Note: the PDK is modified. The flow below ran on ASAP7 with modified .lib files, in which the cells' delays, pin capacitances and power were randomly rescaled. The results are therefore not those of the original ASAP7. The other PDK files (.lef, .gds, wire RC) are unchanged.

**config.mk**
```make
export PLATFORM = asap7
export DESIGN_NAME = rv_dbgbridge
export DESIGN_NICKNAME = d
export VERILOG_FILES = /design/src/rtl/rv_dbgbridge.sv
export SDC_FILE = /design/constraint.sdc
export NUM_CORES = 1
export LEC_CHECK = 0
export ABC_AREA = 0
export BUFFER_PORTS_ARGS = -buffer_cell BUFx3_ASAP7_75t_R
export CAP_MARGIN = 0
export CORE_MARGIN = 0.5
export CORE_UTILIZATION = 57
export CORNER = WC
export DETAILED_ROUTE_END_ITERATION = 16
export GPL_ROUTABILITY_DRIVEN = 0
export PLACE_DENSITY = 0.9
export SLEW_MARGIN = 20
export SYNTH_ARGS = -nofsm -noshare
export SYNTH_HDL_FRONTEND = slang
export SYNTH_SLANG_ARGS = --single-unit
export WC_NLDM_LIB_FILES = /design/modified/asap7sc7p5t_AO_RVT_SS_nldm_211120.lib /design/modified/asap7sc7p5t_INVBUF_RVT_SS_nldm_220122.lib /design/modified/asap7sc7p5t_OA_RVT_SS_nldm_211120.lib /design/modified/asap7sc7p5t_SIMPLE_RVT_SS_nldm_211120.lib /design/modified/asap7sc7p5t_SEQ_RVT_SS_nldm_220123.lib
```
**constraint.sdc**
```tcl
# times in ps, capacitances in fF
create_clock -name clk -period 450 [get_ports clk]
set_input_delay 90 -clock clk [delete_from_list [all_inputs] [get_ports clk]]
set_output_delay 90 -clock clk [all_outputs]
set_load 1 [all_outputs]
```
**src/rtl/rv_dbgbridge.sv**
```systemverilog
// Host-link debug bridge: decodes halt/go/read/write byte commands and issues
// single-word transfers on the data-memory bus while the core is halted.
module rv_dbgbridge #(
  parameter int TIMEOUT       = 600000,
  parameter bit HALT_ON_RESET = 1'b0
) (
  input  logic        clk,
  input  logic        xreset,
  input  logic [7:0]  rx_data,
  input  logic        rx_valid,
  output logic        rx_ready,
  output logic [7:0]  tx_data,
  output logic        tx_valid,
  input  logic        tx_ready,
  output logic        halt,
  output logic [31:0] m_adr,
  output logic        m_re,
  output logic [3:0]  m_we,
  output logic [31:0] m_dw,
  input  logic [31:0] m_dr,
  input  logic        m_rdy
);

  // state    | meaning
  // S_IDLE   | waiting for an opcode byte
  // S_ADDR   | collecting 4 address bytes, LSB first
  // S_DATA   | collecting 4 write-data bytes, LSB first
  // S_BUS    | request driven until the responder is ready
  // S_RDWAIT | read data returns this cycle and is captured
  // S_REPLY  | reply bytes presented to the host link
  typedef enum logic [2:0] {
    S_IDLE, S_ADDR, S_DATA, S_BUS, S_RDWAIT, S_REPLY
  } state_t;

  localparam int            TW       = $clog2(TIMEOUT + 1);
  localparam logic [TW-1:0] TMO_LOAD = TW'(TIMEOUT - 1);
  localparam logic [7:0]    C_ACK    = 8'h06;
  localparam logic [7:0]    C_NAK    = 8'h15;
  localparam logic [7:0]    OP_H     = 8'h48;
  localparam logic [7:0]    OP_G     = 8'h47;
  localparam logic [7:0]    OP_R     = 8'h52;
  localparam logic [7:0]    OP_W     = 8'h57;

  state_t        r_state, w_next;
  logic          r_live;
  logic          r_halt;
  logic          r_is_wr;
  logic [1:0]    r_cnt;
  logic [TW-1:0] r_tmo;
  logic [31:0]   r_addr;
  logic [31:0]   r_wdata;
  logic [31:0]   r_txbuf;
  logic          w_rx_acc;
  logic          w_tx_acc;
  logic          w_collect;
  logic          w_tmo_hit;

  // r_live keeps rx_ready low while reset is asserted even though the state is IDLE
  assign rx_ready  = r_live & (r_state inside {S_IDLE, S_ADDR, S_DATA});
  assign w_rx_acc  = rx_valid & rx_ready;
  assign tx_valid  = (r_state == S_REPLY);
  assign w_tx_acc  = tx_valid & tx_ready;
  assign tx_data   = r_txbuf[7:0];
  assign w_collect = (r_state == S_ADDR) || (r_state == S_DATA);
  assign w_tmo_hit = w_collect & ~w_rx_acc & (r_tmo == '0);

  assign halt  = r_halt;
  assign m_adr = r_addr & 32'hFFFF_FFFC;
  assign m_dw  = r_wdata;
  assign m_re  = (r_state == S_BUS) & ~r_is_wr;
  assign m_we  = {4{(r_state == S_BUS) & r_is_wr}};

  always_comb begin
    w_next = r_state;
    case (r_state)
      S_IDLE: begin
        if (w_rx_acc) begin
          if (rx_data == OP_R || rx_data == OP_W) w_next = S_ADDR;
          else                                    w_next = S_REPLY;
        end
      end
      S_ADDR: begin
        if (w_rx_acc && r_cnt == 2'd3) begin
          if (r_is_wr)     w_next = S_DATA;
          else if (r_halt) w_next = S_BUS;
          else             w_next = S_REPLY;
        end else if (w_tmo_hit) begin
          w_next = S_IDLE;
        end
      end
      S_DATA: begin
        if (w_rx_acc && r_cnt == 2'd3) w_next = r_halt ? S_BUS : S_REPLY;
        else if (w_tmo_hit)            w_next = S_IDLE;
      end
      S_BUS: begin
        if (m_rdy) w_next = r_is_wr ? S_REPLY : S_RDWAIT;
      end
      S_RDWAIT: w_next = S_REPLY;
      S_REPLY: begin
        if (w_tx_acc && r_cnt == 2'd0) w_next = S_IDLE;
      end
      default: w_next = S_IDLE;
    endcase
  end

  always_ff @(posedge clk or negedge xreset) begin
    if (!xreset) begin
      r_state <= S_IDLE;
      r_live  <= 1'b0;
      r_halt  <= HALT_ON_RESET;
      r_is_wr <= 1'b0;
      r_cnt   <= 2'd0;
      r_tmo   <= '0;
      r_addr  <= 32'h0;
      r_wdata <= 32'h0;
      r_txbuf <= 32'h0;
    end else begin
      r_live  <= 1'b1;
      r_state <= w_next;
      case (r_state)
        S_IDLE: begin
          if (w_rx_acc) begin
            r_cnt   <= 2'd0;
            r_tmo   <= TMO_LOAD;
            r_is_wr <= (rx_data == OP_W);
            r_txbuf <= {24'h0, (rx_data == OP_H || rx_data == OP_G) ? C_ACK : C_NAK};
            if (rx_data == OP_H) r_halt <= 1'b1;
            if (rx_data == OP_G) r_halt <= 1'b0;
          end
        end
        S_ADDR, S_DATA: begin
          if (w_rx_acc) begin
            if (r_state == S_ADDR) r_addr  <= {rx_data, r_addr[31:8]};
            else                   r_wdata <= {rx_data, r_wdata[31:8]};
            r_cnt   <= r_cnt + 2'd1;
            r_tmo   <= TMO_LOAD;
            // only presented if the command ends unhalted; otherwise overwritten
            r_txbuf <= {24'h0, C_NAK};
          end else if (r_tmo != '0) begin
            r_tmo <= r_tmo - 1'b1;
          end
        end
        S_BUS: begin
          if (m_rdy) begin
            r_txbuf <= {24'h0, C_ACK};
            r_cnt   <= 2'd0;
          end
        end
        S_RDWAIT: begin
          r_txbuf <= m_dr;
          r_cnt   <= 2'd3;
        end
        S_REPLY: begin
          if (w_tx_acc) begin
            r_txbuf <= {8'h00, r_txbuf[31:8]};
            if (r_cnt != 2'd0) r_cnt <= r_cnt - 2'd1;
          end
        end
        default: ;
      endcase
    end
  end

endmodule

```
**asap7_excerpts/config.mk**
```make
# Some lines of asap7/config.mk
# The design's config.mk overrides what is set with ?=.
export DONT_USE_CELLS          = *x1p*_ASAP7* *xp*_ASAP7*
export DONT_USE_CELLS          += SDF* ICG*
export IO_PLACER_H             ?= M4
export IO_PLACER_V             ?= M5
export MIN_ROUTING_LAYER       ?= M2
export MIN_CLK_ROUTING_LAYER   ?= M4
export MAX_ROUTING_LAYER       ?= M7
```
**asap7_excerpts/tech.lef**
```lef
# Some lines of asap7/lef/asap7_tech_1x_201209.lef
LAYER M2
  TYPE ROUTING ;
  DIRECTION HORIZONTAL ;
  WIDTH 0.018 ;
  PITCH 0.045 0.036 ;
END M2
LAYER M3
  TYPE ROUTING ;
  DIRECTION VERTICAL ;
  PITCH 0.036 ;
  WIDTH 0.018 ;
END M3
LAYER M4
  TYPE ROUTING ;
  DIRECTION HORIZONTAL ;
  PITCH 0.048 ;
  WIDTH 0.024 ;
END M4
LAYER M5
  TYPE ROUTING ;
  DIRECTION VERTICAL ;
  PITCH 0.048 ;
  WIDTH 0.024 ;
END M5
LAYER M6
  TYPE ROUTING ;
  DIRECTION HORIZONTAL ;
  PITCH 0.064 ;
  WIDTH 0.032 ;
END M6
LAYER M7
  TYPE ROUTING ;
  DIRECTION VERTICAL ;
  PITCH 0.064 ;
  WIDTH 0.032 ;
  TYPE ROUTING ;
  DIRECTION VERTICAL ;
END M7
# Some lines of asap7/lef/asap7sc7p5t_28_R_1x_220121a.lef
SITE asap7sc7p5t
  CLASS CORE ;
  SIZE 0.054 BY 0.270 ;
END asap7sc7p5t
```
**asap7_excerpts/setRC.tcl**
```tcl
# Some lines of asap7/setRC.tcl
# Resistance in kohm and capacitance in fF, per um of wire. Final timing uses extracted values instead.
set_layer_rc -layer M2 -resistance 4.62311E-02 -capacitance 1.84542E-01
set_layer_rc -layer M3 -resistance 3.63251E-02 -capacitance 1.53955E-01
set_layer_rc -layer M4 -resistance 2.03083E-02 -capacitance 1.89434E-01
set_layer_rc -layer M5 -resistance 1.93005E-02 -capacitance 1.71593E-01
set_layer_rc -layer M6 -resistance 1.18619E-02 -capacitance 1.76146E-01
set_layer_rc -layer M7 -resistance 1.25311E-02 -capacitance 1.47030E-01
set_wire_rc -signal -resistance 3.23151E-02 -capacitance 1.73323E-01
set_wire_rc -clock -resistance 5.13971E-02 -capacitance 1.44549E-01
```
**asap7_excerpts/modified/cells.lib**
```liberty
/* modified .lib: these are not the original PDK's values */
/* An excerpt, not the whole library; the values are the modified ones that the flow read. Cells:
   for some kinds of gate, the type with the most total area after synthesis of run 1. Some cells of
   the worst setup path after synthesis of run 1 are included. Some of that path's arcs have their
   delay table, with only the index points near the path's slews and loads. Further tables are
   examples, with their first few index points only. All files have the units and conditions of the
   first. Other cells, attributes and tables are omitted. */
/* /design/modified/asap7sc7p5t_AO_RVT_SS_nldm_211120.lib (modified) */
library (asap7sc7p5t_AO_RVT_SS_nldm_211120) {
  delay_model : table_lookup;
  capacitive_load_unit (1,ff);
  leakage_power_unit : "1pW";
  time_unit : "1ps";
  voltage_unit : "1V";
  nom_voltage : 0.63;
  lu_table_template (delay_template_7x7_x1) {
    variable_1 : input_net_transition;
    variable_2 : total_output_net_capacitance;
  }
  cell (AO21x1_ASAP7_75t_R) {
    area : 0.08748;
    leakage_power () {
      value : 957.342;
    }
    pin (Y) {
      direction : output;
      function : "(A1 * A2) + (B)";
      timing () {
        related_pin : "A1";
        timing_sense : positive_unate;
        timing_type : combinational;
        cell_rise (delay_template_7x7_x1) {
          index_1 ("5, 10");
          index_2 ("0.72, 1.44, 2.88");
          values ( \
            "20.3602, 24.6927, 32.6749", \
            "21.4021, 25.7372, 33.7183" \
          );
        }
      }
    }
    pin (A1) {
      direction : input;
      capacitance : 0.519651;
      rise_capacitance : 0.519651;
      fall_capacitance : 0.512131;
    }
    pin (A2) {
      direction : input;
      capacitance : 0.533535;
      rise_capacitance : 0.533294;
      fall_capacitance : 0.533535;
    }
    pin (B) {
      direction : input;
      capacitance : 0.534432;
      rise_capacitance : 0.530594;
      fall_capacitance : 0.534432;
    }
  }
}
/* /design/modified/asap7sc7p5t_INVBUF_RVT_SS_nldm_220122.lib (modified) */
library (asap7sc7p5t_INVBUF_RVT_SS_nldm_211120) {
  lu_table_template (delay_template_7x7_x1) {
    variable_1 : input_net_transition;
    variable_2 : total_output_net_capacitance;
  }
  power_lut_template (power_template_7x7_x1) {
    variable_1 : input_transition_time;
    variable_2 : total_output_net_capacitance;
  }
  cell (BUFx12f_ASAP7_75t_R) {
    area : 0.26244;
    pin (Y) {
      direction : output;
      function : "A";
      timing () {
        related_pin : "A";
        timing_sense : positive_unate;
        timing_type : combinational;
        cell_rise (delay_template_7x7_x1) {
          index_1 ("10, 20, 40");
          index_2 ("5.76, 11.52");
          values ( \
            "26.4722, 31.0411", \
            "30.6917, 35.2309", \
            "38.222, 42.8032" \
          );
        }
      }
    }
    pin (A) {
      direction : input;
      capacitance : 2.67622;
      rise_capacitance : 2.67622;
      fall_capacitance : 2.67503;
    }
  }
  cell (BUFx2_ASAP7_75t_R) {
    area : 0.0729;
    leakage_power () {
      value : 1206.98;
    }
    pin (Y) {
      direction : output;
      function : "A";
    }
    pin (A) {
      direction : input;
      capacitance : 0.622995;
      rise_capacitance : 0.622995;
      fall_capacitance : 0.622841;
    }
  }
  cell (INVx1_ASAP7_75t_R) {
    area : 0.04374;
    leakage_power () {
      value : 820.303;
    }
    pin (Y) {
      direction : output;
      function : "!A";
      timing () {
        related_pin : "A";
        timing_sense : negative_unate;
        timing_type : combinational;
        cell_rise (delay_template_7x7_x1) {
          index_1 ("5, 10");
          index_2 ("0.72, 1.44");
          values ( \
            "5.96162, 8.77398", \
            "7.0233, 9.85506" \
          );
        }
      }
      internal_power () {
        related_pin : "A";
        rise_power (power_template_7x7_x1) {
          index_1 ("5, 10, 20");
          index_2 ("0.72, 1.44");
          values ( \
            "0.0776615, 0.0788604", \
            "0.0754415, 0.0771503", \
            "0.0728977, 0.0740791" \
          );
        }
      }
    }
    pin (A) {
      direction : input;
      capacitance : 0.648218;
      rise_capacitance : 0.648218;
      fall_capacitance : 0.647485;
    }
  }
}
/* /design/modified/asap7sc7p5t_OA_RVT_SS_nldm_211120.lib (modified) */
library (asap7sc7p5t_OA_RVT_SS_nldm_211120) {
  lu_table_template (delay_template_7x7_x1) {
    variable_1 : input_net_transition;
    variable_2 : total_output_net_capacitance;
  }
  power_lut_template (power_template_7x7_x1) {
    variable_1 : input_transition_time;
    variable_2 : total_output_net_capacitance;
  }
  cell (OA21x2_ASAP7_75t_R) {
    area : 0.10206;
    leakage_power () {
      value : 2345.94;
    }
    pin (Y) {
      direction : output;
      function : "(A1 * B) + (A2 * B)";
      timing () {
        related_pin : "A1";
        timing_sense : positive_unate;
        timing_type : combinational;
        cell_rise (delay_template_7x7_x1) {
          index_1 ("5, 10, 20");
          index_2 ("1.44, 2.88, 5.76");
          values ( \
            "18.4204, 21.9597, 28.1372", \
            "19.3543, 22.8985, 29.0781", \
            "21.4602, 24.9876, 31.1718" \
          );
        }
      }
      internal_power () {
        related_pin : "B";
        when : "(!A1 * A2)";
        rise_power (power_template_7x7_x1) {
          index_1 ("5, 10");
          index_2 ("1.44, 2.88");
          values ( \
            "0.158302, 0.165256", \
            "0.156087, 0.162796" \
          );
        }
      }
    }
    pin (A1) {
      direction : input;
      capacitance : 0.441184;
      rise_capacitance : 0.437165;
      fall_capacitance : 0.441184;
    }
    pin (A2) {
      direction : input;
      capacitance : 0.466915;
      rise_capacitance : 0.466915;
      fall_capacitance : 0.466245;
    }
    pin (B) {
      direction : input;
      capacitance : 0.457183;
      rise_capacitance : 0.457183;
      fall_capacitance : 0.45197;
    }
  }
}
/* /design/modified/asap7sc7p5t_SIMPLE_RVT_SS_nldm_211120.lib (modified) */
library (asap7sc7p5t_SIMPLE_RVT_SS_nldm_211120) {
  lu_table_template (delay_template_7x7_x1) {
    variable_1 : input_net_transition;
    variable_2 : total_output_net_capacitance;
  }
  cell (AND3x1_ASAP7_75t_R) {
    area : 0.08748;
    leakage_power () {
      value : 1568.11;
    }
    pin (Y) {
      direction : output;
      function : "(A * B * C)";
    }
    pin (A) {
      direction : input;
      capacitance : 0.493801;
      rise_capacitance : 0.492341;
      fall_capacitance : 0.493801;
    }
    pin (B) {
      direction : input;
      capacitance : 0.46002;
      rise_capacitance : 0.46002;
      fall_capacitance : 0.451786;
    }
    pin (C) {
      direction : input;
      capacitance : 0.459309;
      rise_capacitance : 0.459309;
      fall_capacitance : 0.449483;
    }
  }
  cell (AND3x2_ASAP7_75t_R) {
    area : 0.10206;
    pin (Y) {
      direction : output;
      function : "(A * B * C)";
      timing () {
        related_pin : "C";
        timing_sense : positive_unate;
        timing_type : combinational;
        cell_rise (delay_template_7x7_x1) {
          index_1 ("10, 20");
          index_2 ("1.44, 2.88");
          values ( \
            "36.7192, 42.4173", \
            "38.5008, 44.2161" \
          );
        }
      }
    }
    pin (A) {
      direction : input;
      capacitance : 0.493261;
      rise_capacitance : 0.493106;
      fall_capacitance : 0.493261;
    }
    pin (B) {
      direction : input;
      capacitance : 0.458534;
      rise_capacitance : 0.458534;
      fall_capacitance : 0.449967;
    }
    pin (C) {
      direction : input;
      capacitance : 0.488;
      rise_capacitance : 0.488;
      fall_capacitance : 0.478471;
    }
  }
  cell (AND3x4_ASAP7_75t_R) {
    area : 0.20412;
    pin (Y) {
      direction : output;
      function : "(A * B * C)";
      timing () {
        related_pin : "C";
        timing_sense : positive_unate;
        timing_type : combinational;
        cell_rise (delay_template_7x7_x1) {
          index_1 ("20, 40, 80, 160");
          index_2 ("2.88, 5.76, 11.52");
          values ( \
            "38.0058, 43.6484, 53.1151", \
            "41.6585, 47.2174, 56.7668", \
            "47.4596, 53.2478, 62.8407", \
            "55.9413, 61.9916, 71.807" \
          );
        }
      }
    }
    pin (A) {
      direction : input;
      capacitance : 0.836686;
      rise_capacitance : 0.836267;
      fall_capacitance : 0.836686;
    }
    pin (B) {
      direction : input;
      capacitance : 0.798876;
      rise_capacitance : 0.798876;
      fall_capacitance : 0.769271;
    }
    pin (C) {
      direction : input;
      capacitance : 0.827551;
      rise_capacitance : 0.827551;
      fall_capacitance : 0.796089;
    }
  }
  cell (AND4x2_ASAP7_75t_R) {
    area : 0.11664;
    pin (Y) {
      direction : output;
      function : "(A * B * C * D)";
      timing () {
        related_pin : "A";
        timing_sense : positive_unate;
        timing_type : combinational;
        cell_rise (delay_template_7x7_x1) {
          index_1 ("10, 20, 40, 80, 160");
          index_2 ("2.88, 5.76");
          values ( \
            "48.6589, 59.0061", \
            "50.6555, 60.9982", \
            "55.5436, 65.9009", \
            "65.3099, 75.6864", \
            "80.0673, 90.6268" \
          );
        }
      }
    }
    pin (A) {
      direction : input;
      capacitance : 0.496726;
      rise_capacitance : 0.496358;
      fall_capacitance : 0.496726;
    }
    pin (B) {
      direction : input;
      capacitance : 0.45913;
      rise_capacitance : 0.45913;
      fall_capacitance : 0.450548;
    }
    pin (C) {
      direction : input;
      capacitance : 0.455864;
      rise_capacitance : 0.455864;
      fall_capacitance : 0.446466;
    }
    pin (D) {
      direction : input;
      capacitance : 0.47177;
      rise_capacitance : 0.47177;
      fall_capacitance : 0.461303;
    }
  }
  cell (NAND2x1_ASAP7_75t_R) {
    area : 0.08748;
    leakage_power () {
      value : 683.333;
    }
    pin (Y) {
      direction : output;
      function : "(!A) + (!B)";
      timing () {
        related_pin : "A";
        timing_sense : negative_unate;
        timing_type : combinational;
        cell_rise (delay_template_7x7_x1) {
          index_1 ("5, 10");
          index_2 ("0.72, 1.44, 2.88");
          values ( \
            "15.0962, 19.883, 29.2549", \
            "16.7544, 21.5823, 30.9931" \
          );
        }
      }
    }
    pin (A) {
      direction : input;
      capacitance : 1.06363;
      rise_capacitance : 1.06363;
      fall_capacitance : 1.02628;
    }
    pin (B) {
      direction : input;
      capacitance : 1.06311;
      rise_capacitance : 1.063;
      fall_capacitance : 1.06311;
    }
  }
  cell (NOR2x1_ASAP7_75t_R) {
    area : 0.08748;
    leakage_power () {
      value : 1136.13;
    }
    pin (Y) {
      direction : output;
      function : "(!A * !B)";
      timing () {
        related_pin : "A";
        timing_sense : negative_unate;
        timing_type : combinational;
        cell_rise (delay_template_7x7_x1) {
          index_1 ("5, 10, 20");
          index_2 ("0.72, 1.44, 2.88");
          values ( \
            "9.76129, 13.0164, 19.4554", \
            "10.9038, 14.183, 20.6485", \
            "12.8815, 16.1853, 22.6901" \
          );
        }
      }
    }
    pin (A) {
      direction : input;
      capacitance : 1.13765;
      rise_capacitance : 1.10484;
      fall_capacitance : 1.13765;
    }
    pin (B) {
      direction : input;
      capacitance : 1.15634;
      rise_capacitance : 1.15634;
      fall_capacitance : 1.15426;
    }
  }
  cell (OR3x1_ASAP7_75t_R) {
    area : 0.08748;
    leakage_power () {
      value : 769.114;
    }
    pin (Y) {
      direction : output;
      function : "(A) + (B) + (C)";
      timing () {
        related_pin : "B";
        timing_sense : positive_unate;
        timing_type : combinational;
        cell_rise (delay_template_7x7_x1) {
          index_1 ("5, 10, 20");
          index_2 ("0.72, 1.44, 2.88");
          values ( \
            "16.1135, 20.0928, 27.7178", \
            "17.5941, 21.5781, 29.2101", \
            "20.4183, 24.393, 32.0318" \
          );
        }
      }
    }
    pin (A) {
      direction : input;
      capacitance : 0.538195;
      rise_capacitance : 0.538195;
      fall_capacitance : 0.53747;
    }
    pin (B) {
      direction : input;
      capacitance : 0.500685;
      rise_capacitance : 0.494223;
      fall_capacitance : 0.500685;
    }
    pin (C) {
      direction : input;
      capacitance : 0.501196;
      rise_capacitance : 0.49244;
      fall_capacitance : 0.501196;
    }
  }
  cell (TIEHIx1_ASAP7_75t_R) {
    area : 0.04374;
    leakage_power () {
      value : 1.39936;
    }
    pin (H) {
      direction : output;
      function : "1";
    }
  }
  cell (XOR2x2_ASAP7_75t_R) {
    area : 0.16038;
    leakage_power () {
      value : 2106.58;
    }
    pin (Y) {
      direction : output;
      function : "(A * !B) + (!A * B)";
      timing () {
        related_pin : "A";
        timing_sense : positive_unate;
        timing_type : combinational;
        when : "!B";
        cell_rise (delay_template_7x7_x1) {
          index_1 ("5, 10");
          index_2 ("1.44, 2.88, 5.76");
          values ( \
            "27.8611, 33.0108, 41.8836", \
            "29.0896, 34.2283, 43.0949" \
          );
        }
      }
    }
    pin (A) {
      direction : input;
      capacitance : 0.948926;
      rise_capacitance : 0.877528;
      fall_capacitance : 0.948926;
    }
    pin (B) {
      direction : input;
      capacitance : 1.00929;
      rise_capacitance : 1.00929;
      fall_capacitance : 1.00033;
    }
  }
}
/* /design/modified/asap7sc7p5t_SEQ_RVT_SS_nldm_220123.lib (modified) */
library (asap7sc7p5t_SEQ_RVT_SS_nldm_220123) {
  lu_table_template (delay_template_7x7) {
    variable_1 : input_net_transition;
    variable_2 : total_output_net_capacitance;
  }
  power_lut_template (passive_power_template_7x1) {
    variable_1 : input_transition_time;
  }
  cell (DFFASRHQNx1_ASAP7_75t_R) {
    area : 0.37908;
    leakage_power () {
      value : 3483.82;
    }
    pin (QN) {
      direction : output;
      function : "IQN";
      timing () {
        related_pin : "CLK";
        timing_sense : non_unate;
        timing_type : rising_edge;
        cell_rise (delay_template_7x7) {
          index_1 ("5, 10");
          index_2 ("2.88, 5.76");
          values ( \
            "101.876, 125.306", \
            "103.821, 127.251" \
          );
        }
      }
    }
    pin (CLK) {
      direction : input;
      capacitance : 0.533798;
      rise_capacitance : 0.533798;
      fall_capacitance : 0.533077;
      internal_power () {
        when : "(!D * !RESETN * !SETN * !QN)";
        rise_power (passive_power_template_7x1) {
          index_1 ("5, 10");
          values ( \
            "0.165569, 0.164343" \
          );
        }
      }
    }
    pin (D) {
      direction : input;
      capacitance : 0.649208;
      rise_capacitance : 0.649208;
      fall_capacitance : 0.641682;
    }
    pin (RESETN) {
      direction : input;
      capacitance : 0.865951;
      rise_capacitance : 0.865951;
      fall_capacitance : 0.862311;
    }
    pin (SETN) {
      direction : input;
      capacitance : 1.26248;
      rise_capacitance : 1.26248;
      fall_capacitance : 1.26186;
    }
    ff (IQN,IQNN) {
      clear : "!SETN";
      clocked_on : "CLK";
      next_state : "!D";
      preset : "!RESETN";
    }
  }
}
```
(results with the modified .lib)
Word level (Yosys, flattened, before mapping)
Cells that the tools add are included.
{"block": "word_totals", "register_bits": 124, "output_inout_bits": 80}
{"block": "op_classes", "addsub": 3, "eq_ne": 17, "mux": 29, "bitwise_logic": 10, "n_reduce_logical": 23}
{"operator": "$pmux W32 S5", "n": 1}
{"operator": "$mux W32", "n": 4}
{"operator": "$mux W20", "n": 3}
{"operator": "$pmux W20 S2", "n": 1}
{"operator": "$eq A8 B7 Y1 const B", "n": 4}
{"operator": "$mux W3", "n": 9}
{"operator": "$logic_not A20 Y1", "n": 1}
{"operator": "$reduce_bool A20 Y1", "n": 1}
{"operator": "$sub A20 B1 Y20 const B", "n": 1}
{"operator": "$pmux W3 S6", "n": 1}
{"operator": "$reduce_and A3 Y1", "n": 5}
{"operator": "$mux W2", "n": 5}
{"operator": "$pmux W2 S5", "n": 1}
{"operator": "$and A1 B1 Y1", "n": 7}
{"operator": "$eq A3 B2 Y1 const B", "n": 2}
{"operator": "$eq A3 B3 Y1 const B", "n": 2}
{"operator": "$ne A2 B1 Y1 const B", "n": 3}
{"operator": "$ne A2 B2 Y1 const B", "n": 3}
{"operator": "$reduce_and A6 Y1", "n": 1}
{"operator": "$reduce_bool A2 Y1", "n": 3}
{"operator": "$mux W5", "n": 1}
{"operator": "$reduce_and A5 Y1", "n": 1}
{"operator": "$reduce_bool A5 Y1", "n": 1}
{"operator": "$eq A3 B1 Y1 const B", "n": 1}
{"operator": "other kinds (13)", "n": 20}

Depth between registers and ports, before layout
Gate-level depths: netlist of run 1.
{"block": "logic_depth", "depth_word": 10, "mapped_depth": 8, "depth_no_buf": 5}

Least setup slack after synthesis of run 1
Ideal clock, no wire load.
{"block": "synth_path", "path_kind": "register to register", "start": "reg r_tmo[7]", "end": "reg r_tmo[15]", "setup_ps": 36.4, "t_arrival_ps": 383.6, "required_ps": 413.6, "slack_ps": 30.1, "path_stages_with_launch": 7, "path_buffers": 1, "period_less_slack_ps": 419.9, "cell_sequence": "DFFASRHQNx1 -> AND4x2 -> AND4x2 -> AND3x4 -> BUFx12f -> OR3x1 -> AND3x2"}
{"block": "synth_via", "elab_chain_cells": 4, "word_cells_on_any_way": 7, "classes_between": "add/sub: 1; eq/ne: 1; mux: 3; reduce/logical: 2"}
{"element": "from (decl)", "line": "49", "source": "logic [TW-1:0] r_tmo;"}
{"element": "from (signal assigned)", "line": "140", "source": "r_tmo <= r_tmo - 1'b1;"}
{"element": "$sub A20 B1 Y20", "line": "140"}
{"element": "$mux W20", "line": "139", "source": "end else if (r_tmo != '0) begin"}
{"element": "$mux W20", "line": "132", "source": "if (w_rx_acc) begin"}
{"element": "$pmux W20 S2", "line": "120", "source": "case (r_state)"}
Several ways; a longest one is shown, not always the timed one. The select of a mux whose other input is x is not followed.
A chain may end at the register's enable or synchronous reset.

Worst setup path in the final report of run 1
{"block": "layout_path", "start": "reg r_state[1]", "end": "out m_we[3]"}
{"block": "layout_via", "elab_chain_cells": 2}
{"element": "from (decl)", "line": "44", "source": "state_t r_state, w_next;"}
{"element": "from (signal assigned)", "line": "119", "source": "r_state <= w_next;"}
{"element": "$eq A3 B2 Y1", "line": "71", "source": "assign m_we = {4{(r_state == S_BUS) & r_is_wr}};"}
{"element": "$and A1 B1 Y1", "line": "71"}
{"element": "to (decl)", "line": "18", "source": "output logic [3:0] m_we,"}
Every way passes these cells.

Cells and area after synthesis of run 1, for the excerpt's cell types
{"lib_cell": "DFFASRHQNx1", "n": 122, "total_area_um2": 46.248}
{"lib_cell": "OA21x2", "n": 79, "total_area_um2": 8.063}
{"lib_cell": "INVx1", "n": 126, "total_area_um2": 5.511}
{"lib_cell": "AO21x1", "n": 57, "total_area_um2": 4.986}
{"lib_cell": "BUFx2", "n": 52, "total_area_um2": 3.791}
{"lib_cell": "OR3x1", "n": 34, "total_area_um2": 2.974}
{"lib_cell": "AND3x1", "n": 28, "total_area_um2": 2.449}
{"lib_cell": "NAND2x1", "n": 22, "total_area_um2": 1.925}
{"lib_cell": "NOR2x1", "n": 7, "total_area_um2": 0.612}
{"lib_cell": "XOR2x2", "n": 2, "total_area_um2": 0.321}
{"lib_cell": "BUFx12f", "n": 1, "total_area_um2": 0.262}
{"lib_cell": "AND4x2", "n": 2, "total_area_um2": 0.233}
{"lib_cell": "AND3x4", "n": 1, "total_area_um2": 0.204}
{"lib_cell": "AND3x2", "n": 1, "total_area_um2": 0.102}
{"lib_cell": "TIEHIx1", "n": 1, "total_area_um2": 0.044}
{"lib_cell": "other types (24)", "n": 142, "total_area_um2": 17.292}
{"lib_cell": "all cells", "n": 677, "total_area_um2": 95.018}

Worst setup path after synthesis of run 1, arc by arc
Ideal clock, no wire load.
{"block": "synth_path_start", "path_kind": "register to register", "launch_clock_arrival_ps": 0.0}
{"lib_cell": "DFFASRHQNx1", "pins": "CLK->QN", "edge_in_out": "rise->rise", "input_transition_ps": 0.0, "fanout": 8, "load_cap_fF": 5.15, "cell_delay_ps": 118.4}
{"lib_cell": "AND4x2", "pins": "A->Y", "edge_in_out": "rise->rise", "input_transition_ps": 97.3, "fanout": 5, "load_cap_fF": 3.21, "cell_delay_ps": 69.7}
{"lib_cell": "AND4x2", "pins": "A->Y", "edge_in_out": "rise->rise", "input_transition_ps": 34.9, "fanout": 5, "load_cap_fF": 5.59, "cell_delay_ps": 64.0}
{"lib_cell": "AND3x4", "pins": "C->Y", "edge_in_out": "rise->rise", "input_transition_ps": 47.6, "fanout": 6, "load_cap_fF": 4.92, "cell_delay_ps": 46.7}
{"lib_cell": "BUFx12f", "pins": "A->Y", "edge_in_out": "rise->rise", "input_transition_ps": 25.9, "fanout": 10, "load_cap_fF": 5.59, "cell_delay_ps": 32.8}
{"lib_cell": "OR3x1", "pins": "B->Y", "edge_in_out": "rise->rise", "input_transition_ps": 16.3, "fanout": 1, "load_cap_fF": 0.49, "cell_delay_ps": 18.1}
{"lib_cell": "AND3x2", "pins": "C->Y", "edge_in_out": "rise->rise", "input_transition_ps": 11.3, "fanout": 1, "load_cap_fF": 0.65, "cell_delay_ps": 33.8}
{"block": "synth_capture", "t_arrival_ps": 383.6, "required_ps": 413.6, "slack_ps": 30.1}

(results with the modified .lib)
==> summary.txt, run 1 <==
Outcome
  • Outcome: complete, but fails checks
  • Failing checks: negative setup slack

Power
  • Power Dens Cells: slightly below 10000 nW/um^2
  • Int Power: 0.765 mW
  • Maximum vdd drop: slightly above 4 mV
  • Sw Pwr: 0.495 mW
  • Seq pwr share: roughly a quarter
  • Clock network power share: between 20% and 30%
  • Sw frac: 39.3%
  • Gate power share: between 50% and 60%
  • Lkg Pwr: about 1100 nW

Synth
  • Area contributors post-synth: DFFASRHQNx1 (49%), OA21x2 (8.5%), INVx1 (5.8%), AO21x1 (5.2%), BUFx2 (4.0%)
  • Syn Inst Count: approximately 680
  • Area of the mapped netlist: approximately 95 sq um
  • Ys flop type: DFFASRHQNx1
  • Syn Area/Cell: around 0.14 sq um
  • Asr flop ratio synth: 100%
  • #FFs+latches synth: about 120
  • Leading area contributor after synthesis: DFFASRHQNx1
  • Register area share after synthesis: 48.7%
  • Yosys warns: 1
  • Top cell type's share of synthesized area: between 40 and 50%
  • Synth cell types: 39

Drt
  • Detailed-route via count: slightly below 8000
  • Drt pass-1 iters: 4
  • ANT nets after route: 0
  • Initial DRC Count: ~260
  • Routed wire per std cell: between 1.5 and 2 um
  • Final WL: roughly 2.2 mm
  • Residual DRC count: 0
  • Detail-routed via count per cell: 7.06

Timing
  • Setup-failing EPs final: 8
  • Fin worst setup slack: -73.1 ps
  • FMAX: between 1500 and 2000 MHz
  • RSZ-0062 raised after global routing: yes
  • Final hold vios: 0
  • Slew at the pin closest to its max-slew limit: 180 ps
  • Hold_ws: approximately 3.8 ps
  • Final Max Tran Viols: 0
  • Final setup skew: 10.5 ps
  • Max-slew headroom: 43.7%
  • Tcrit/Tclk final: 116%
  • Final min period: 523 ps

Worst setup path
  • CP cell instances: BUFx3 > NOR2x1 > AND2x4 > NAND2x2 > INVx2 > BUFx3
  • Top cell family by delay on the critical path: flip-flops
  • Critical path depth in cells: 6
  • Worst r2r dst: r_tmo[18]
  • Data arrival, critical path: ~430 ps
  • Critical path launch point type: register
  • Reg2Reg Setup Slack: -1 ps
  • Critical path buffers and inverters: 3
  • CP Data Required Time: 360 ps
  • Worst path slowest cell: DFFASRHQNx1
  • Crit-path max cell delay: 118 ps
  • CP Class: reg -> out
  • Most frequent CP cell: BUFx3
  • R2R cell count: 8
  • Crit end category: output port
  • CP Max Fanout: 4
  • Critical R2R Launch: r_state[1]

Finish
  • Fillcell total: between 600 and 700
  • Design area: around 130 sq um
  • Antenna cells: 0
  • Final Util: between 70% and 80%
  • # nets final: about 1100
  • Layout cell share with drive strength beyond 1: roughly two fifths
  • Area Growth Syn to Fin: 33.8%

CTS
  • Worst-skew pair later-pin latency: 159 ps
  • Max H-tree Level: 4
  • Clock tree from TritonCTS: done
  • # clock sinks: 122
  • Clock buffer depth: 2
  • Clk slew on worst S/H paths: around 28 ps
  • Total CTS buffers: 17
  • Root Buffer: BUFx4

Global route
  • Largest net degree at the start of global routing: 60
  • Vias in the first global route: 6970
  • Remaining Overflow, GRT: 0
  • First-pass GRT wire length: between 3 and 4 mm
  • Total global-route track usage: between 10% and 20%

Place
  • Dpl hpwl: roughly 1.4 mm
  • PortBufs: 122
  • Area after DPL: ~110 sq um

Floorplanning
  • Die height: approximately 14 um
  • Rows: between 40 and 50
  • Io pins: around 130
  • Starting density of the core: about three fifths
  • Core Box Area: between 150 and 200 sq um
  • DIE AREA: between 150 and 200 sq um
  • Width of the die: ~14 um

Min path
  • Hold crit path type: in -> async

Flow run
  • Max_cap viols: 0
-- cell families (layout without fill, tap and decap cells) --
group / after synthesis / after routing / synth area share [%]
AOI/OAI and AO/OA: 208 / 211 / 24.2
xor gates and xnor gates: 2 / 2 / 0.338
buffers and inverters: 189 / 410 / 11.2
DFF: 122 / 122 / 48.7
other: 2 / 125 / 0.0921
and+or+nand+nor: 154 / 155 / 15.5
-- how the worst max path moves through the flow --
stage / from / to / slack, ps
floorplan: r_tmo[7] / r_tmo[15] / 30
global placement: r_state[0] / r_txbuf[21] / 31
detailed placement: r_state[0] / r_txbuf[5] / 22
CTS: r_state[1] / m_we[3] / -72
global route: r_state[1] / m_we[1] / -87
finish: r_state[1] / m_we[3] / -73
-- synthesized netlist by cell type (4+ instances only) --
cell type / n
OAI21x1: 12
BUFx3: 7
DFFASRHQNx1: 122
AND2x2: 20
NAND2x1: 22
OR4x1: 6
BUFx2: 52
INVx1: 126
OR3x1: 34
AND3x1: 28
OA21x2: 79
AND5x1: 6
AO32x1: 9
NOR2x1: 7
OA211x2: 7
AO221x1: 23
AO21x1: 57
OR5x1: 7
AOI21x1: 4
AND4x1: 13
-- flip-flops by register name (all words and copies together) (netlist names) --
name / cells
r_tmo: 20
r_is_wr: 1
m_dw: 32
r_live: 1
r_state: 3
r_txbuf: 32
r_cnt: 2
halt: 1
r_addr: 30
-- metrics by stage --
stage          worst slack [ps]  std cells  TNS [ps]  power (mW)
3_3_place_gp               31.2        987         0       0.911
4_1_cts                   -71.7       1099      -569        1.22
3_5_place_dp               22.4        987         0       0.921
2_1_floorplan              30.1        800         0       0.793
5_1_grt                   -87.0       1119      -676        1.30
6_report                  -73.1       1119      -471        1.26
-- routing by layer --
| metal | track usage, % | routed length [um] |
|---|---|---|
| M7 | 0 | 0 |
| M6 | 0 | 0 |
| M5 | 4.02 | 71 |
| M4 | 3.98 | 314 |
| M3 | 27.2 | 1150 |
| M2 | 30.1 | 670 |
-- placed cells by master (no fill, tap or decap), drive strengths merged, types with 22 or more instances in the layout --
master,count
OR3,34
TIEHI,123
DFFASRHQN,122
OA21,79
BUF,282
AO221,23
AND3,30
NAND2,22
AO21,60
INV,128
-- final cells by class --
type                       count  area, sq um  area share (%)
multi-input combinational    368         39.5            31.1
clock buffer                  27         5.28            4.15
inverter                     126         5.54            4.36
tap                           94         2.74            2.16
clock inverter                 2        0.175           0.138
sequential                   122         46.2            36.4
tie                          125         5.47            4.30
timing repair buffer         255         22.2            17.4
-- worst min-delay path, stage by stage --
cell and delay (ps):
BUFx2 24, BUFx8 41, BUFx6f 53
-- power groups by stage --
stage / Combinational (mW) / Sequential [mW] / Clock (mW)
global route: 0.691 / 0.327 / 0.283
detailed placement: 0.592 / 0.329 / 0
CTS: 0.628 / 0.322 / 0.274
floorplan: 0.468 / 0.325 / 0
finish: 0.665 / 0.323 / 0.273
global placement: 0.584 / 0.327 / 0
-- repair_timing --
action | in CTS | in global routing
setup buffers | 13 | 8
hold endpoints to repair | 111 | 2
pin swaps | 1 | 8
hold buffers | 71 | 2
cloned | 0 | 10
setup endpoints to repair | 7 | 101
Power figures use the tool's default switching activity.
==> inputs of run 2 (changes only) <==
SKIP_LAST_GASP = 1   (was unset)
clock period = 560 ps   (was 450 ps; I/O delays follow)
(results with the modified .lib)
==> run 2 against run 1 <==
Effect of this change: the flow now finishes without violations; die area stayed put; clock skew rose by 3.2 ps; combinational power decreased by 28%.
==> summary.txt, run 2 (same netlist as run 1, synthesis figures left out) <==
Worst setup path
  • Crit path capture: rx_ready
  • CP Max Fanout: 15
  • Worst r2r dst: r_addr[28]
  • Data arrival, critical path: roughly 440 ps
  • CP Class: reg -> out
  • Reg2Reg Setup Slack: just over 50 ps
  • R2R cell count: 7
  • Crit end category: output port
  • Critical R2R Launch: r_state[1]
  • CP Data Required Time: around 450 ps
  • Critical path launch point type: register
  • Worst setup path start: r_state[1]

Finish
  • Fillcell total: approximately 750
  • Most frequent cells in the layout: INVx1 (125), BUFx3 (125), TIEHIx1 (123), DFFASRHQNx1 (122), OA21x2 (79)
  • Area Growth Syn to Fin: 25.2%
  • Final Util: between 70% and 80%
  • Layout cell share with drive strength beyond 1: 36.3%
  • Register Area: 46.2 sq um
  • # nets final: between 900 and 1000
  • Area of the multi-input gates: between 30 and 40 sq um
  • Antenna cells: 0

Timing
  • Setup-failing EPs final: 0
  • Final Max Tran Viols: 0
  • Tcrit/Tclk final: between 90 and 100%
  • Fin Setup TNS: 0 ps
  • Final min period: 548 ps
  • Final setup skew: 13.7 ps
  • Slew at the pin closest to its max-slew limit: between 150 and 200 ps
  • FMAX: 1830 MHz
  • Fin worst setup slack: between 10 and 15 ps
  • Final hold vios: 0
  • Hold_ws: approximately 8.4 ps
  • Max-slew headroom: roughly two fifths

Power
  • PnR Total Power: ~0.95 mW
  • Gate power share: approximately half
  • Seq pwr share: 27.6%
  • Lkg Pwr: roughly 1000 nW
  • Clock network power share: 21.8%
  • Int Power: roughly 0.58 mW
  • Maximum vdd drop: between 3 and 4 mV
  • Power Dens Cells: 7970 nW/um^2
  • Sw frac: approximately two fifths
  • Sw Pwr: approximately 0.37 mW

Global route
  • M3 Usage GRT: 24.9%
  • Vias in the first global route: about 6500
  • Largest net degree at the start of global routing: 56
  • M4 Use GR: under 10%
  • Total global-route track usage: roughly 13%
  • First-pass GRT wire length: between 3 and 4 mm
  • Busiest layer in global routing: M2
  • M2 usage: between 20% and 30%
  • Remaining Overflow, GRT: 0

CTS
  • Worst-skew pair later-pin latency: between 150 and 200 ps
  • Max H-tree Level: 4
  • Clock buffer depth: 2
  • Clk slew on worst S/H paths: roughly 28 ps
  • Root Buffer: BUFx4
  • Total CTS buffers: 17
  • Clock tree from TritonCTS: done
  • # clock sinks: about 120

Drt
  • M3 wire length: ~980 um
  • Detail-routed via count per cell: slightly above 7
  • Residual DRC count: 0
  • Initial DRC Count: between 200 and 300
  • Drt pass-1 iters: 4
  • ANT nets after route: 0
  • WL M2: between 600 and 700 um
  • M4 WL: between 200 and 300 um
  • Routed wire per std cell: 1.84 um
  • Detailed-route via count: approximately 7400
  • Final WL: roughly 1.9 mm

Floorplanning
  • Starting density of the core: between 50% and 60%
  • DIE AREA: a little under 200 sq um
  • Die height: around 14 um
  • Rows: 47
  • Io pins: roughly 130
  • Width of the die: ~14 um
  • Core Box Area: around 160 sq um

Min path
  • Hold crit path type: in -> reg

Place
  • PortBufs: between 100 and 150
  • Setup WS pre-CTS: about 86 ps
  • Dpl hpwl: around 1.3 mm

Outcome
  • Outcome: finished, final reports clean

Flow run
  • Max_cap viols: 0
[run 2: cell types whose count changed in the layout (fill, tap and decap cells not counted), moves of 3 or more]
cell     delta
AND2x2      +3
INVx3       +3
BUFx2      -39
AND2x4      -3
NAND2x1     +3
BUFx3       -6
BUFx10      -3
OAI21x1     -3
NAND2x2     -3
BUFx6f     -18
[run 2: worst min path at each step]
stage	endpoint	slack, ps	cells after the start	start
after global placement	r_tmo[19]	74	1	r_tmo[19]
after CTS	r_txbuf[0]	3	5	m_dr[0]
final	r_txbuf[30]	8	3	m_dr[30]
after floorplan	r_tmo[19]	73	1	r_tmo[19]
after global routing	r_txbuf[25]	0.08	3	m_dr[25]
after detailed placement	r_tmo[19]	76	1	r_tmo[19]
[run 2: power groups by stage]
stage	Combinational, mW	Sequential (mW)	Clock [mW]
6_report	0.480	0.262	0.207
5_1_grt	0.502	0.265	0.215
4_1_cts	0.470	0.263	0.207
3_5_place_dp	0.458	0.269	0
3_3_place_gp	0.451	0.268	0
2_1_floorplan	0.376	0.262	0
[run 2: timing repair]
item	4_1_cts	5_1_grt
setup endpoints to repair	5	6
hold buffers	39	3
endpoints found under the hold margin	87	3
pin swaps	0	1
resized for setup	3	1
setup buffers	5	4
[run 2: area by class of cell]
class | count | share of cell area, %
Multi-Input combinational cell | 364 | 32.1
Sequential cell | 122 | 38.9
Clock buffer | 26 | 4.01
Tie cell | 125 | 4.59
Inverter | 126 | 4.64
Timing Repair Buffer | 187 | 13.2
Tap cell | 94 | 2.30
Clock inverter | 4 | 0.245
[run 2: routing by layer]
layer | vias to the layer above | share of wire (%)
M6 | 0 | 0
M1 | 2697 | -
M7 | - | 0
M3 | 675 | 51
M2 | 3934 | 32
M4 | 76 | 14
M5 | 0 | 2.9
[run 2: stage by stage]
stage	instances	instance area [sq um]
final	1048	119
after global routing	1048	119
after CTS	1041	118
after detailed placement	967	110
after global placement	967	110
after floorplan	800	100
[run 2: critical path, stage by stage, from the launching register on]
cell and delay, ps:
DFFASRHQNx1 115, BUFx3 52, OA21x2 39, AND2x2 35
BUFx3 31
==> inputs of run 3 (changes only) <==
CORE_UTILIZATION = 60   (was 57)
PLACE_DENSITY = 0.93   (was 0.9)
clock period = 665 ps   (was 560 ps; I/O delays follow)
(results with the modified .lib)
==> run 3 against run 2 <==
Effect of this change: clock-buffer cell count grew 1; non-clock buffer count is 44 lower; cell count down 4.3%; combinational power shrank 18%; worst hold slack lost 1.4 ps; first-iteration DRC count decreased by 13%; global-route usage increased by 0.34 points; sequential cell count unchanged; register-to-register slack better by 100 ps; largest cell class unchanged.
==> summary.txt, run 3 (same netlist as run 1, synthesis figures left out) <==
Power
  • Int Power: around 0.48 mW
  • Power Dens Cells: between 6000 and 7000 nW/um^2
  • Sw frac: 39.2%
  • Lkg Pwr: approximately 970 nW
  • Gate power share: 50.1%
  • Clock network power share: 22.0%
  • Sw Pwr: around 0.31 mW
  • Seq pwr share: between 20% and 30%
  • Maximum vdd drop: around 2.4 mV

Place
  • Dpl cells: 961
  • PortBufs: roughly 120
  • Dpl hpwl: between 1 and 1.5 mm
  • Area after DPL: 110 sq um

Drt
  • Drt pass-1 iters: 4
  • M3 wire length: ~950 um
  • WL M2: about 580 um
  • Final WL: 1.91 mm
  • Routed wire per std cell: approximately 1.9 um
  • M4 WL: about 300 um
  • Initial DRC Count: 254
  • Detailed-route via count: 7180
  • Residual DRC count: 0
  • ANT nets after route: 0
  • Detail-routed via count per cell: roughly 7.2

Global route
  • Remaining Overflow, GRT: 0
  • Vias in the first global route: 6261
  • Total global-route track usage: about an eighth
  • Largest net degree at the start of global routing: 95
  • First-pass GRT wire length: between 3 and 4 mm

Finish
  • Area of the multi-input gates: 38.1 sq um
  • Fillcell total: between 600 and 700
  • Non-filler cells, final: 1003
  • Most common cell after layout, fill and taps aside: INVx1
  • Register Area: ~46 sq um
  • Area Growth Syn to Fin: 22.3%
  • Design area: approximately 120 sq um
  • Most frequent cells in the layout: INVx1 (126), TIEHIx1 (123), DFFASRHQNx1 (122), BUFx3 (122), OA21x2 (79)
  • Final Util: 74.7%
  • # nets final: around 940
  • Layout cell share with drive strength beyond 1: about a third
  • Antenna cells: 0

CTS
  • Worst-skew pair later-pin latency: approximately 160 ps
  • Clock tree from TritonCTS: done
  • Clk slew on worst S/H paths: between 20 and 30 ps
  • Clock buffer depth: 2
  • Post_cts resized: 0
  • Root Buffer: BUFx4
  • Post-CTS Setup Inserts: 0
  • Total CTS buffers: 17
  • Max H-tree Level: 4
  • # clock sinks: ~120
  • Post-CTS Hold Buffers: 5

Timing
  • Max-slew headroom: 35.0%
  • Slew at the pin closest to its max-slew limit: between 200 and 250 ps
  • Final hold vios: 0
  • Hold_ws: about 7 ps
  • Tcrit/Tclk final: around 93%
  • FMAX: ~1600 MHz
  • Setup-failing EPs final: 0
  • Final Max Tran Viols: 0
  • Final setup skew: about 10 ps
  • Final min period: between 600 and 700 ps
  • Fin Setup TNS: 0 ps
  • RSZ-0062 raised after global routing: no

Floorplanning
  • DIE AREA: 185 sq um
  • Width of the die: 13.6 um
  • Starting density of the core: 61.1%
  • Io pins: about 130
  • Die height: 13.6 um
  • Rows: 46
  • Core Box Area: between 150 and 200 sq um

Worst setup path
  • CP Class: reg -> out
  • CP Max Fanout: 16
  • Data arrival, critical path: approximately 480 ps
  • Crit end category: output port
  • Critical path launch point type: register
  • CP Data Required Time: around 530 ps

Flow run
  • Max_cap viols: 0

Min path
  • Hold crit path type: in -> async

Outcome
  • Outcome: finished, final reports clean
## run 3: layer usage
layer / GRT usage, % / vias up / part of all wire, %
M4: 3.70 / 90 / 16
M2: 31.1 / 3748 / 31
M1: - / 2610 / -
M5: 4.77 / 2 / 4.0
M7: 0 / - / 0
M3: 24.3 / 730 / 50
M6: 0 / 0 / 0
## run 3: power groups by stage
stage	clock network [mW]	registers, mW	logic, mW
floorplan	0	0.220	0.317
detailed placement	0	0.223	0.389
global route	0.181	0.223	0.415
global placement	0	0.221	0.383
finish	0.174	0.220	0.396
CTS	0.175	0.220	0.392
## run 3: path summary, 6_finish.rpt
path / start / end / slack, ps / cells after the start
setup / recovery: r_state[0] / m_we[1] / 48 / 6
hold / removal: xreset / r_addr[14] / 7 / 2
setup reg to reg: r_state[1] / r_addr[28] / 156 / 6
hold reg to reg: r_txbuf[2] / r_txbuf[2] / 76 / 1
max in group asynchronous: xreset / m_dw[18] / 365 / 5
min in group clk: m_dr[2] / r_txbuf[2] / 10 / 4
## run 3: area by class of cell
class,instances,area share (%)
multi-input combinational,364,32.8
clock inverter,4,0.276
clock buffer,27,4.15
tie,125,4.70
tap,92,2.31
timing repair buffer,143,11.3
sequential,122,39.8
inverter,126,4.74
## run 3: critical path, stage by stage (launching register included)
cell	delay, ps
DFFASRHQNx1	93
BUFx2	85
NOR2x1	29
AND2x2	34
NAND2x1	25
INVx1	20
BUFx3	37
## run 3: through the flow
| step | power [mW] | setup slack [ps] |
|---|---|---|
| finish | 0.790 | 48.4 |
| global placement | 0.604 | 177 |
| CTS | 0.787 | 48.1 |
| floorplan | 0.537 | 223 |
| global route | 0.819 | 26.8 |
| detailed placement | 0.611 | 171 |
